[config.mk]
export PLATFORM = asap7
export DESIGN_NAME = w_stage_grf
export DESIGN_NICKNAME = d
export VERILOG_FILES = /design/src/rtl/w_stage_grf_pkg.sv /design/src/rtl/w_stage_grf_core.sv /design/src/rtl/w_stage_grf.sv
export SDC_FILE = /design/constraint.sdc
export NUM_CORES = 2
export LEC_CHECK = 0
export BUFFER_PORTS_ARGS = -buffer_cell BUFx2_ASAP7_75t_R
export CORE_MARGIN = 1
export CORE_UTILIZATION = 55
export CORNER = BC
export CTS_CLUSTER_SIZE = 40
export DETAILED_ROUTE_END_ITERATION = 8
export PLACE_DENSITY = 0.76
export SLEW_MARGIN = 20
export SYNTH_ARGS = -nofsm -noshare
export SYNTH_HDL_FRONTEND = slang
export SYNTH_SLANG_ARGS = --single-unit
[constraint.sdc]
# times in ps, capacitances in fF
create_clock -name clk -period 8050 [get_ports clk]
set_input_delay 1207.5 -clock clk [delete_from_list [all_inputs] [get_ports clk]]
set_output_delay 1207.5 -clock clk [all_outputs]
set_load 10 [all_outputs]
[src/rtl/w_stage_grf_pkg.sv]
// Shared definitions for the write-back stage: write-back source encodings,
// register-file geometry and datapath width.
`default_nettype none

package w_stage_grf_pkg;

    localparam int DATA_WIDTH = 32;
    localparam int ADDR_WIDTH = 5;

    localparam logic [ADDR_WIDTH-1:0] REG_ZERO = 5'd0;

    typedef enum logic [1:0] {
        WB_SEL_ALU = 2'b00,
        WB_SEL_DM  = 2'b01,
        WB_SEL_PC8 = 2'b10,
        WB_SEL_MDU = 2'b11
    } wb_sel_e;

endpackage

`default_nettype wire

[src/rtl/w_stage_grf_core.sv]
// ---------------------------------------------------------------------------
// Module  : grf_core
// Purpose : 32-entry register file, async clear, $0 hard-wired to zero,
//           two combinational read ports. Optional write-to-read bypass
//           enabled by macro GRF_BYPASS_EN.
// Rev     : 1.0  initial release
// ---------------------------------------------------------------------------
`default_nettype none

module grf_core
    import w_stage_grf_pkg::*;
#(
    parameter int DATA_W  = 32,
    parameter int REG_NUM = 32
) (
    input  logic                  clk,
    input  logic                  reset,
    input  logic                  we,
    input  logic [ADDR_WIDTH-1:0] waddr,
    input  logic [DATA_W-1:0]     wdata,
    input  logic [ADDR_WIDTH-1:0] raddr1,
    input  logic [ADDR_WIDTH-1:0] raddr2,
    output logic [DATA_W-1:0]     rdata1,
    output logic [DATA_W-1:0]     rdata2
);

    logic [DATA_W-1:0] r_regs [0:REG_NUM-1];
    logic              w_we_eff;

    assign w_we_eff = we && (waddr != REG_ZERO);

    always_ff @(posedge clk or posedge reset) begin
        if (reset) begin
            for (int i = 0; i < REG_NUM; i++) begin
                r_regs[i] <= '0;
            end
        end else if (w_we_eff) begin
            r_regs[waddr] <= wdata;
        end
    end

    // While reset is held the array is cleared, so reads must not expose
    // the bypass path either.
    always_comb begin
        rdata1 = '0;
        rdata2 = '0;
        if (!reset) begin
            if (raddr1 != REG_ZERO) begin
                rdata1 = r_regs[raddr1];
`ifdef GRF_BYPASS_EN
                if (w_we_eff && (raddr1 == waddr)) begin
                    rdata1 = wdata;
                end
`endif
            end
            if (raddr2 != REG_ZERO) begin
                rdata2 = r_regs[raddr2];
`ifdef GRF_BYPASS_EN
                if (w_we_eff && (raddr2 == waddr)) begin
                    rdata2 = wdata;
                end
`endif
            end
        end
    end

endmodule

`default_nettype wire

[src/rtl/w_stage_grf.sv]
// ---------------------------------------------------------------------------
// Module  : w_stage_grf
// Purpose : MIPS write-back stage: source mux, GRF commit, D-stage reads,
//           committed-write counter. Macro GRF_BYPASS_EN selects the GRF
//           write-to-read bypass.
// Rev     : 1.0  initial release
// ---------------------------------------------------------------------------
`default_nettype none

module w_stage_grf
    import w_stage_grf_pkg::*;
#(
    parameter int DATA_W    = 32,
    parameter int REG_NUM   = 32,
    parameter int PC_OFFSET = 8
) (
    input  logic        clk,
    input  logic        reset,
    input  logic [4:0]  W_WriteRegAddr,
    input  logic [31:0] W_ALU_out,
    input  logic [31:0] W_DM_out,
    input  logic [31:0] W_PC,
    input  logic [31:0] W_MDU_out,
    input  logic        W_CU_EN_RegWrite,
    input  logic [1:0]  W_CU_GRFWriteData_Sel,
    input  logic [4:0]  D_rs_addr,
    input  logic [4:0]  D_rt_addr,
    output logic [31:0] D_rs_data,
    output logic [31:0] D_rt_data,
    output logic [31:0] W_WriteData,
    output logic [31:0] W_commit_cnt,
    output logic        dbg_we,
    output logic [31:0] dbg_pc
);

    logic [DATA_W-1:0] w_write_data;
    logic              w_we_eff;
    logic [31:0]       r_commit_cnt;

    always_comb begin
        w_write_data = W_ALU_out;
        case (wb_sel_e'(W_CU_GRFWriteData_Sel))
            WB_SEL_ALU: w_write_data = W_ALU_out;
            WB_SEL_DM:  w_write_data = W_DM_out;
            WB_SEL_PC8: w_write_data = W_PC + DATA_W'(PC_OFFSET);
            WB_SEL_MDU: w_write_data = W_MDU_out;
            default:    w_write_data = W_ALU_out;
        endcase
    end

    assign w_we_eff = W_CU_EN_RegWrite && (W_WriteRegAddr != REG_ZERO);

    // Counter wraps naturally at 2^32.
    always_ff @(posedge clk or posedge reset) begin
        if (reset) begin
            r_commit_cnt <= '0;
        end else if (w_we_eff) begin
            r_commit_cnt <= r_commit_cnt + 32'd1;
        end
    end

    grf_core #(
        .DATA_W  (DATA_W),
        .REG_NUM (REG_NUM)
    ) u_grf_core (
        .clk    (clk),
        .reset  (reset),
        .we     (W_CU_EN_RegWrite),
        .waddr  (W_WriteRegAddr),
        .wdata  (w_write_data),
        .raddr1 (D_rs_addr),
        .raddr2 (D_rt_addr),
        .rdata1 (D_rs_data),
        .rdata2 (D_rt_data)
    );

    assign W_WriteData  = w_write_data;
    assign W_commit_cnt = r_commit_cnt;
    assign dbg_we       = w_we_eff;
    assign dbg_pc       = W_PC;

endmodule

`default_nettype wire

==> metrics.md <==
| Metric | Value |
|---|---|
| Sequential-to-total area share from yosys stat | approximately 40% |
| Most instantiated cells after synthesis | NAND2x1 (1403), DFFASRHQNx1 (1024), OA21x2 (939), OA211x2 (896), BUFx2 (767) |
| Reg2Reg Depth | 6 |
| DP Cell Count | ~8600 |
| Chip width | 44.0 um |
| Core area | around 0.0018 mm2 |
| Worst Setup End Kind | primary output |
| Routed length per instance | 3.59 um |
| Clock net sink count | 1024 |
| Share of synthesized registers carrying an async set or reset | 100% |
| Area growth, synth to finish | 6.22% |
| Rows | 155 |
| Post-Syn Area per Cell | 0.129 um2 |
| Worst setup path end | D_rt_data[1] |
| Combinational Power Share | roughly 37% |
| Reg2reg end | W_commit_cnt[31] |
| Final Wtd Congestion | 0.647 |
| Largest net degree at the start of global routing | 141 |
| Slew headroom | 4.49% |
| Crit-path cells | BUFx8, BUFx3, BUFx6f, BUFx3, BUFx3, NAND2x1, OA211x2, OR3x1, AND3x1, AO21x1, OA211x2, BUFx2 |
| CTS tree | done |
| Ratio of final minimum period to clock period | 36.4% |
| R2R Path Start | W_commit_cnt[13] |
| Yosys warning count | 1 |
| Antenna diode count | 0 |
| Most used cell, CP | BUFx3 |
| Worst-Margin Slew | 306 ps |
| Count leader, synth | NAND2x1 |
| Reg-to-reg slack, setup | 7783 ps |
| Non-filler cells, final | 8675 |
| GRT Util Overall | 18.4% |
| Internal power | 446 uW |
| Post-cts resize count | 0 |
| Worst Setup SP | D_rt_addr[0] |
| Post-synth top area share | 40.0% |
| Max cap viols | 0 |
| Initial Util | 55.3% |
| Final #Nets | between 8000 and 9000 |
| CTS Hold Buffers Added | 0 |
| Synth Instances | 7519 |
| Syn Std Cell Area | 972 um2 |
| Worst setup path class | primary input to primary output |
| Top post-synthesis cells by area | DFFASRHQNx1 (40%), NAND2x1 (13%), OA211x2 (11%) |
| Synthesis-stage register bit count | 1024 |
| CP delay by family, top | buffers and inverters |
| NetSw | 229 uW |
| Post-layout minimum cycle time | 2930 ps |
| Synth cell types | 36 |
| Levels on crit path | 12 |
| WL M2 | 8.53 mm |
| Postcts setup bufs | 0 |
| Power Dens Cells | 655 mW/mm2 |
| Die area | 0.00194 mm2 |
| Leak | 544 nW |
| Critical path's largest stage delay | 76 ps |
| Sequential share of power | roughly 41% |
| Die Ht | between 40 and 50 um |
| Global route total overflow | 0 |
| Highest clock rate | 0.341 GHz |
| Leading area contributor after synthesis | DFFASRHQNx1 |
| CP Max Fanout | around 110 |
| 1st-iter DRT viols | between 2000 and 3000 |
| Num CTS Buffers | 56 |
| Post-DP HPWL | about 19 mm |
| Clock Tree Buf Depth | 3 |
| Filler instances | a little over 9000 |
| Outcome | finished clean |
| DR vias/cell | between 9 and 10 |
| Share of cells above drive strength 1 | approximately a third |
| IO Pins | 309 |
| Setup TNS | 0 ps |
| Routed Antenna Nets | 0 |
| Clock Pin Slew Worst Setup and Hold Paths | 15 ps |
| Final hold vios | 0 |
| Fraction of power spent switching nets | 33.8% |
| Max VDD drop | approximately 0.31 mV |
| Critical-path top delay cell | BUFx3 |
| WP data arrival | between 1500 and 2000 ps |
| Vias after detailed routing | 79997 |
| M3 WL | 14.8 mm |
| Slew Viols, Final | 0 |
| Req. time, crit path | 6843 ps |
| Clock Root Buffer | BUFx8 |
| Buffers on Ports | 308 |
| Commonest register cell after synthesis | DFFASRHQNx1 |
| Clock network power share | 22.2% |
| Skew-Pair Late Insertion Delay | 88 ps |
| M4 routed WL | 6.35 mm |
| Setup Viol. Count Final | 0 |
| First-pass GRT wire length | approximately 44 mm |
| Min-Delay Startpoint | u_grf_core.r_regs[497] |
| DRC violations left | 0 |
| Vias in the first global route | 67690 |
| Total iterations of the first detailed-routing run | 5 |
| Routed WL | 31.1 mm |
| CP startpoint kind | primary input |
| CP bufs+invs | 6 |
| Hold Path Class | flip-flop to flip-flop |
| Clk_skew | between 4 and 5 ps |
| Unrepaired setup endpoints after global routing | false |
| Htree depth | 2 |
## flip-flops by register name (all words and copies together), names as in the netlist
name,cells
W_commit_cnt,32
u_grf_core.r_regs,992
## logic make-up (layout without fill, tap and decap cells)
family,Yosys count,after routing,share of synthesized area (%)
simple gates,2366,2366,21.4
xor+xnor,52,52,0.861
buf+inv,1411,1156,8.77
compound gates,2665,2665,29.0
flops,1024,1024,40.0
other cells,1,1024,0.00450
## metal layers
layer | track usage, % | vias to the layer above | share of wire (%)
M1 | - | 26184 | -
M7 | 0.0794 | - | 0.074
M6 | 0 | 6 | 0.10
M2 | 40.6 | 43850 | 27
M3 | 37.1 | 9049 | 47
M4 | 7.79 | 872 | 20
M5 | 5.21 | 36 | 4.5
## placed cells by master (no fill, tap or decap), types with 14 or more instances in the layout
master	instances
AO21x1	675
OR2x2	93
AO221x1	64
XNOR2x2	33
BUFx16f	60
AO222x2	14
OA21x2	939
BUFx8	19
BUFx6f	29
OA211x2	896
XOR2x2	17
DFFASRHQNx1	1024
BUFx2	313
TIEHIx1	1024
AO32x1	25
BUFx3	87
NAND2x1	1392
NOR2x1	161
INVx1	613
OA33x2	32
OR3x1	398
AND3x1	162
AND2x2	97
## worst register-to-register path, delay by kind of cell (launching register included)
kind	cells	stage delay (ps)
DFF	1	55
and+or+nand+nor	5	175
xor gates and xnor gates	1	21
## worst min-delay path by stage
| stage | endpoint | cells past startpoint |
|---|---|---|
| CTS | u_grf_core.r_regs[497] | 1 |
| floorplan | u_grf_core.r_regs[497] | 1 |
| finish | u_grf_core.r_regs[497] | 1 |
| global placement | u_grf_core.r_regs[497] | 1 |
| global route | u_grf_core.r_regs[497] | 1 |
| detailed placement | u_grf_core.r_regs[497] | 1 |
## metrics by stage
| stage | power (mW) | setup WS, ps | hold slack (ps) | utilization, % | cell area (um2) |
|---|---|---|---|---|---|
| final | 0.676 | 5120 | 40.4 | 58.8 | 1030 |
| after global routing | 0.689 | 5129 | 41.1 | 58.8 | 1030 |
| after CTS | 0.670 | 5139 | 40.8 | 58.6 | 1030 |
| after detailed placement | 0.524 | 5139 | 40.6 | 57.2 | 1010 |
| after global placement | 0.521 | 5142 | 39.9 | 57.2 | 1010 |
| after floorplan | 0.514 | 3170 | 38.1 | - | 1020 |
## power groups by stage
| stage | sequential [mW] | combinational, mW | clock [mW] |
|---|---|---|---|
| 5_1_grt | 0.280 | 0.256 | 0.154 |
| 3_3_place_gp | 0.281 | 0.240 | 0 |
| 2_1_floorplan | 0.297 | 0.217 | 0 |
| 4_1_cts | 0.277 | 0.244 | 0.149 |
| 3_5_place_dp | 0.281 | 0.243 | 0 |
| 6_report | 0.278 | 0.248 | 0.150 |
## layout make-up
type                            count  area (um2)  area share (%)
Timing Repair Buffer              433        37.4            3.62
Tap cell                          388        11.3            1.10
Tie cell                         1024        44.8            4.34
Inverter                          621        27.3            2.65
Multi-Input combinational cell   5083         499            48.4
Sequential cell                  1024         388            37.6
Clock inverter                     16        1.75           0.170
Clock buffer                       86        22.2            2.15
Note: power is estimated with default switching activity, not from simulation.
